$ cat src/rtl/twos_to_signmag.sv
// twos_to_signmag: bit-serial two's-complement to sign-magnitude converter.
// The word is consumed LSB first, one bit per clock. Negative words use
// copy-until-first-one-then-invert to form -din; positive words pass through.
// Latency is fixed at WIDTH shift cycles regardless of the data value.
module twos_to_signmag #(
  parameter int WIDTH = 32
) (
  input  logic             clk,
  input  logic             rst,
  input  logic             in_valid,
  output logic             in_ready,
  input  logic [WIDTH-1:0] din,
  output logic             out_valid,
  input  logic             out_ready,
  output logic             sign,
  output logic [WIDTH-1:0] mag,
  output logic             busy
);

  localparam int CW = (WIDTH > 2) ? $clog2(WIDTH) : 1;
  localparam logic [CW-1:0] LAST_BIT = CW'(WIDTH - 1);

  typedef enum logic [1:0] {
    IDLE  = 2'd0,
    SHIFT = 2'd1,
    DONE  = 2'd2
  } state_t;

  state_t          state_q, state_d;
  logic [WIDTH-1:0] sr_q, sr_d;
  logic [WIDTH-1:0] mag_q, mag_d;
  logic [CW-1:0]    cnt_q, cnt_d;
  logic             sign_q, sign_d;
  logic             seen_q, seen_d;

  // Current LSB and the corresponding magnitude bit produced this cycle.
  logic b, obit;

  // Serial datapath bit: once a one has gone by, a negative word's bits invert.
  always_comb begin
    b    = sr_q[0];
    obit = (sign_q && seen_q) ? ~b : b;
  end

  // Next-state and datapath update.
  always_comb begin
    state_d = state_q;
    sr_d    = sr_q;
    mag_d   = mag_q;
    cnt_d   = cnt_q;
    sign_d  = sign_q;
    seen_d  = seen_q;
    unique case (state_q)
      IDLE: begin
        if (in_valid) begin
          sr_d    = din;
          sign_d  = din[WIDTH-1];
          seen_d  = 1'b0;
          cnt_d   = '0;
          mag_d   = '0;
          state_d = SHIFT;
        end
      end
      SHIFT: begin
        if (sign_q) seen_d = seen_q | b;
        mag_d = {obit, mag_q[WIDTH-1:1]};
        sr_d  = {1'b0, sr_q[WIDTH-1:1]};
        cnt_d = cnt_q + 1'b1;
        if (cnt_q == LAST_BIT) begin
          cnt_d   = '0;
          state_d = DONE;
        end
      end
      DONE: begin
        if (out_ready) state_d = IDLE;
      end
      default: state_d = IDLE;
    endcase
  end

  // State and datapath registers; reset discards any in-flight conversion.
  always_ff @(posedge clk or posedge rst) begin
    if (rst) begin
      state_q <= IDLE;
      sr_q    <= '0;
      mag_q   <= '0;
      cnt_q   <= '0;
      sign_q  <= 1'b0;
      seen_q  <= 1'b0;
    end else begin
      state_q <= state_d;
      sr_q    <= sr_d;
      mag_q   <= mag_d;
      cnt_q   <= cnt_d;
      sign_q  <= sign_d;
      seen_q  <= seen_d;
    end
  end

  // Handshake and status decodes; sign/mag are qualified by out_valid only.
  always_comb begin
    in_ready  = (state_q == IDLE);
    out_valid = (state_q == DONE);
    busy      = (state_q != IDLE);
    sign      = sign_q;
    mag       = mag_q;
  end

endmodule

$ cat config.mk
export PLATFORM = asap7
export DESIGN_NAME = twos_to_signmag
export DESIGN_NICKNAME = d
export VERILOG_FILES = /design/src/rtl/twos_to_signmag.sv
export SDC_FILE = /design/constraint.sdc
export NUM_CORES = 1
export LEC_CHECK = 0
export BUFFER_PORTS_ARGS = -buffer_cell BUFx2_ASAP7_75t_R
export CORE_UTILIZATION = 40
export CORNER = TC
export CTS_BUF_LIST = BUFx8_ASAP7_75t_R
export CTS_CLUSTER_DIAMETER = 15
export CTS_CLUSTER_SIZE = 24
export DETAILED_ROUTE_END_ITERATION = 10
export PLACE_DENSITY = 0.73
export SETUP_SLACK_MARGIN = 15.0
export SYNTH_ARGS = -nofsm -noshare
export SYNTH_HDL_FRONTEND = slang
export SYNTH_SLANG_ARGS = --single-unit
$ cat constraint.sdc
# times in ps, capacitances in fF
create_clock -name clk -period 536 [get_ports clk]
set_input_delay 107.2 -clock clk [delete_from_list [all_inputs] [get_ports clk]]
set_output_delay 107.2 -clock clk [all_outputs]
set_load 5 [all_outputs]
==> impl_metrics.yaml, run 1 <==
hold_path:
  min_from: "sr_q[8]$_DFFE_PP0P_"
  min_delay_path_depth: 1
  hp-class: "reg -> reg"
  holdPathEnd: "sr_q[8]$_DFFE_PP0P_"
power:
  p_leak_nw: 36.52
  ir_worst_vdd_mv: 4.891
  p_per_area_mw_per_mm2: 14020
layout:
  fin_area_sq_um: 61.41
  multiInputGateArea_sq_um: 16.96
  layout-drive-gt1-share_pct: 27.39
  syn_to_final_growth_pct: 19.15
  nNetsFinal: 503
  num-fill-cells: 633
  register_area_sq_um: 27.67
  post-route-util_pct: 49.15
  antenna_cells: 0
floorplan:
  fp.coreArea_sq_um: 124.9
  rows: 41
  die-area_sq_um: 178.2
  die_x_um: 13.35
  start_util_pct: 41.25
  die_height_um: 13.35
  io_pins: 72
cts:
  path_clk_slew_ps: 16
  htree_levels: 3
  clock_path_buffers: 2
  ctsRootBufferMaster: "BUFx8"
  cts_tree: "done"
  holdBufCountCts: 0
  cts_resized: 0
  post-cts-setup-buffer-count: 0
  cts_sinks: 73
  insertion_delay_ps: 53
  cts_buffers: 9
timing:
  finalSetupViolations: 0
  min_period_over_period_pct: 66.46
  fin_ws_ps: 179.8
  fin_worst_skew_ps: 3.070
  final.min_clock_period_ps: 356.2
  drv_slew: 0
  worst_pin_slew_ps: 229.7
  hold_viol: 0
  rsz0062_at_grt: "no"
  maxSlewHeadroom_pct: 28.23
  fin_tns_setup_ps: 0
  fmax_mhz: 2807
placed_design:
  dp_hpwl_um: 635
  post-place-ws_ps: 209.7
  gp_congestion: 0.5156
  post_dp_cell_area_sq_um: 59.15
  place.port_buffers: 71
critical_path:
  r2r-end: "mag[21]$_DFFE_PP0P_"
  worstPathArrival_ps: 249
  critical-path-max-stage-delay_ps: 69
  required_ps: 429
  worst_setup_path_start_kind: "flop"
  path_max_fanout: 40
  path_class: "reg -> out"
  crit_slowest_cell: "DFFASRHQNx1"
  path_cells: "BUFx3 > NAND2x1 > INVx1 > BUFx2"
  worstReg2RegStart: "state_q[1]$_DFFE_PP0P_"
  r2r_cells: 4
  r2r_setup_slack_ps: 203
  crit_path_end_kind: "output port"
yosys:
  yosys.area.top_type_share_pct: 53.69
  synth_seq_cells: 73
  synthCells: 337
  yosysUniqueCellTypes: 24
  syn-cell-area_sq_um: 51.54
  synth_top_area_cell: "DFFASRHQNx1"
  async_reset_ff_share_pct: 100.0
  synth_area_leaders: "DFFASRHQNx1, AO32x1, AOI21x1"
  yosys-top-cells-count: "INVx1, DFFASRHQNx1, AO32x1, OR3x1, AOI21x1"
  avgSynthCellArea_sq_um: 0.1529
  synth-main-ff-cell: "DFFASRHQNx1"
  ys_seq_area_share_pct: 53.69
  ys_warn_count: 1
  yosys.cell_count.top_type: "INVx1"
job:
  max-cap-violations: 0
global_routing:
  grt_pass1_wl_um: 1617
  grt_pass1_vias: 3521
  grt_start_max_net_pins: 74
  grt_overflow_total: 0
  grt_use_total_pct: 6.865
detailed_routing:
  routed_wl_um: 992
  antenna_left: 0
  vias: 3711
  wl_per_cell_um: 1.794
  viasPerCell: 6.711
  drc: 0
  firstDrtPassIters: 4
  dr.first_iter.drc_count: 113
outcome:
  status: "finished clean"
[routing by layer]
| layer | vias to the layer above | GRT usage [%] | wire [um] |
|---|---|---|---|
| M1 | 1347 | - | - |
| M2 | 2089 | 14.60 | 349 |
| M3 | 238 | 13.49 | 490 |
| M4 | 37 | 3.603 | 113 |
| M5 | 0 | 2.203 | 39 |
| M6 | 0 | 0 | 0 |
| M7 | - | 0 | 0 |
[worst max-delay path, delay by kind of cell (launching register included)]
family                 cells  cell delay [ps]
and+or+nand+nor            1               32
DFF                        1               69
buffers and inverters      3               92
[power breakdown]
group	total [mW]	leakage (nW)	switching (mW)	internal (mW)
logic	0.419	21.1	0.227	0.192
registers	0.310	12.4	0.0445	0.265
clock network	0.132	3.01	0.0595	0.0728
total	0.861	36.5	0.331	0.530
[stage by stage]
stage	power [mW]	hold WS (ps)	cells
floorplan	0.6905	55.11	409
global placement	0.7259	56.93	538
detailed placement	0.7331	57.20	538
CTS	0.8647	57.15	553
global route	0.8923	58.78	553
finish	0.8607	56.68	553
[area by class of cell]
class | count | area share (%)
Clock buffer | 11 | 3.134
Multi-Input combinational cell | 159 | 27.61
Inverter | 76 | 5.556
Tie cell | 73 | 5.199
Clock inverter | 4 | 0.5461
Sequential cell | 73 | 45.06
Timing Repair Buffer | 75 | 8.998
Tap cell | 82 | 3.894
[registers in the layout, indices dropped and copies added (netlist names)]
signal and flops:
state_q 2, sr_q 32, sign 1, mag 32
seen_q 1, cnt_q 5
[worst max path at each step]
stage               slack, ps              startpoint             endpoint  depth (start not counted)
floorplan                 237  state_q[0]$_DFFE_PP0P_             in_ready                          4
global placement          213                in_valid  mag[20]$_DFFE_PP0P_                          4
detailed placement        210                in_valid  mag[27]$_DFFE_PP0P_                          4
CTS                       176  state_q[0]$_DFFE_PP0P_             in_ready                          4
global route              168  state_q[0]$_DFFE_PP0P_             in_ready                          4
finish                    180  state_q[1]$_DFFE_PP0P_             in_ready                          4
[cell families (layout without fill, tap and decap cells)]
family          count (synthesis)  after routing  synth area share (%)
compound gates                111            111                 24.61
buf+inv                       104            166                 13.32
flops                          73             73                 53.69
simple gates                   48             48                 8.289
other cells                     1             73               0.08487
[cell usage in the layout, fill, tap and decap left out, drive strengths merged]
| cell type | synthesis | routed |
|---|---|---|
| INV | 76 | 80 |
| OR2 | 1 | 1 |
| AND4 | 1 | 1 |
| OR3 | 34 | 34 |
| OA21 | 2 | 2 |
| DFFASRHQN | 73 | 73 |
| AOI21 | 32 | 32 |
| BUF | 28 | 86 |
| OAI21 | 3 | 3 |
| NAND2 | 4 | 4 |
| AND2 | 2 | 2 |
| AO21 | 8 | 8 |
| OA211 | 31 | 31 |
| AO32 | 35 | 35 |
| NOR2 | 2 | 2 |
| TIEHI | 1 | 73 |
| AND3 | 4 | 4 |
(Power assumes the default switching activity.)
==> run 2, diff against run 1 <==
==> constraint.sdc (replaced) <==
# times in ps, capacitances in fF
create_clock -name clk -period 340 [get_ports clk]
set_input_delay 68 -clock clk [delete_from_list [all_inputs] [get_ports clk]]
set_output_delay 68 -clock clk [all_outputs]
set_load 5 [all_outputs]
==> run 2 against run 1 <==
  * Global-route usage is 0.29 points higher
  * Clock skew is 0.69 ps lower
  * Final area is 0.66% higher
  * First-iteration DRC count is 21% higher
  * Via count is 0.13% lower
  * Register-to-register slack worse by 140 ps
  * Clock power is 64% higher
==> impl_metrics.yaml, run 2 (synthesized netlist as in run 1, its figures left out) <==
layout:
  mostFrequentLayoutCells: "INVx1, DFFASRHQNx1, TIEHIx1"
  syn_to_final_growth_pct: 19.94
  antenna_cells: 0
  num-fill-cells: 642
  nNetsFinal: 504
  layout-drive-gt1-share_pct: 27.70
cts:
  htree_levels: 3
  cts_tree: "done"
  holdBufCountCts: 0
  clock_path_buffers: 2
  insertion_delay_ps: 53
  cts_buffers: 9
  post-cts-setup-buffer-count: 0
  ctsRootBufferMaster: "BUFx8"
  cts_sinks: 73
  cts_resized: 0
  path_clk_slew_ps: 15
detailed_routing:
  routed_wl_um: 1010
  drc: 0
  wl_per_cell_um: 1.820
  vias: 3706
  dr.first_iter.drc_count: 137
  viasPerCell: 6.677
  antenna_left: 0
  firstDrtPassIters: 4
power:
  p_leak_nw: 37.37
  p_int_uw: 845.6
  p_per_area_mw_per_mm2: 22130
  p_comb_share_pct: 48.3
  switchingPower_uw: 522.4
  power.share.clock_pct: 15.8
  ir_worst_vdd_mv: 8.582
  netSwitchingFraction_pct: 38.18
  p_seq_share_pct: 35.8
global_routing:
  grt_pass1_vias: 3555
  grt_overflow_total: 0
  grt_use_total_pct: 7.157
  grt_start_max_net_pins: 71
  grt_pass1_wl_um: 1662
timing:
  drv_slew: 0
  worst_pin_slew_ps: 159.3
  finalSetupViolations: 0
  hold_viol: 0
  fmax_mhz: 3250
  maxSlewHeadroom_pct: 50.22
  final.min_clock_period_ps: 307.7
  min_period_over_period_pct: 90.50
  rsz0062_at_grt: "no"
  fin_worst_skew_ps: 2.380
  fin_tns_setup_ps: 0
  fin_ws_ps: 32.32
critical_path:
  path_max_fanout: 23
  crit_path_end_kind: "output port"
  required_ps: 272
  worst_setup_path_start_kind: "flop"
  path_class: "reg -> out"
  worstPathArrival_ps: 240
outcome:
  status: "finished clean"
placed_design:
  gp_congestion: 0.5402
  dp_hpwl_um: 681.4
  post-place-ws_ps: 70.77
  place.port_buffers: 71
floorplan:
  die_height_um: 13.35
  io_pins: 72
  die-area_sq_um: 178.2
  rows: 41
  start_util_pct: 41.25
  die_x_um: 13.35
  fp.coreArea_sq_um: 124.9
job:
  max-cap-violations: 0
hold_path:
  hp-class: "in -> async"
-- run 2: cell types whose count changed in the layout (fill, tap and decap cells not counted) --
cell / before / now
BUFx3: 4 / 2
BUFx6f: 0 / 3
INVx3: 2 / 3
INVx5: 0 / 1
INVx2: 1 / 2
BUFx8: 11 / 12
INVx4: 4 / 1
-- run 2: area by class of cell --
type / instances / area [sq um] / share of cell area [%]
flip-flops and latches: 73 / 27.67 / 44.76
multi-input cells: 159 / 16.96 / 27.43
repair buffers: 76 / 5.788 / 9.363
inverters: 76 / 3.412 / 5.519
tie cells: 73 / 3.193 / 5.165
well taps: 82 / 2.391 / 3.868
clock buffers: 12 / 2.100 / 3.396
clock inverters: 4 / 0.3062 / 0.4953
-- run 2: power by group through the flow --
stage	combinational, mW	sequential (mW)	clock (mW)
floorplan	0.601	0.488	0
global placement	0.652	0.494	0
detailed placement	0.662	0.497	0
CTS	0.664	0.491	0.219
global route	0.695	0.498	0.227
finish	0.661	0.490	0.217
-- run 2: stage by stage --
stage	instance area, sq um	utilization [%]	power (mW)	hold WS (ps)	instances
floorplan	54.69	-	1.088	55.11	409
global placement	59.41	47.56	1.146	57.10	539
detailed placement	59.41	47.56	1.159	57.69	539
CTS	61.82	49.48	1.374	35.61	555
global route	61.82	49.48	1.420	35.42	555
finish	61.82	49.48	1.368	34.41	555
-- run 2: path summary, 6_finish.rpt --
kind	startpoint	end	slack, ps	cells past startpoint
max	state_q[0]$_DFFE_PP0P_	in_ready	32	4
min	rst	mag[21]$_DFFE_PP0P_	34	2
max reg2reg	state_q[1]$_DFFE_PP0P_	mag[20]$_DFFE_PP0P_	64	4
min reg2reg	sr_q[19]$_DFFE_PP0P_	sr_q[19]$_DFFE_PP0P_	57	1
max in group asynchronous	rst	mag[6]$_DFFE_PP0P_	210	3
min in group clk	out_ready	state_q[1]$_DFFE_PP0P_	41	3
-- run 2: worst max-delay path: stages, from the launching register on --
cell and delay (ps):
DFFASRHQNx1 75, BUFx3 46, NAND2x1 24, INVx1 11
BUFx2 27
-- run 2: per-layer routing --
layer / vias to the layer above / wire, um / GRT usage [%]
M1: 1350 / - / -
M2: 2072 / 358 / 15.62
M3: 245 / 485 / 13.56
M4: 39 / 128 / 4.072
M5: 0 / 37 / 2.203
M6: 0 / 0 / 0
M7: - / 0 / 0
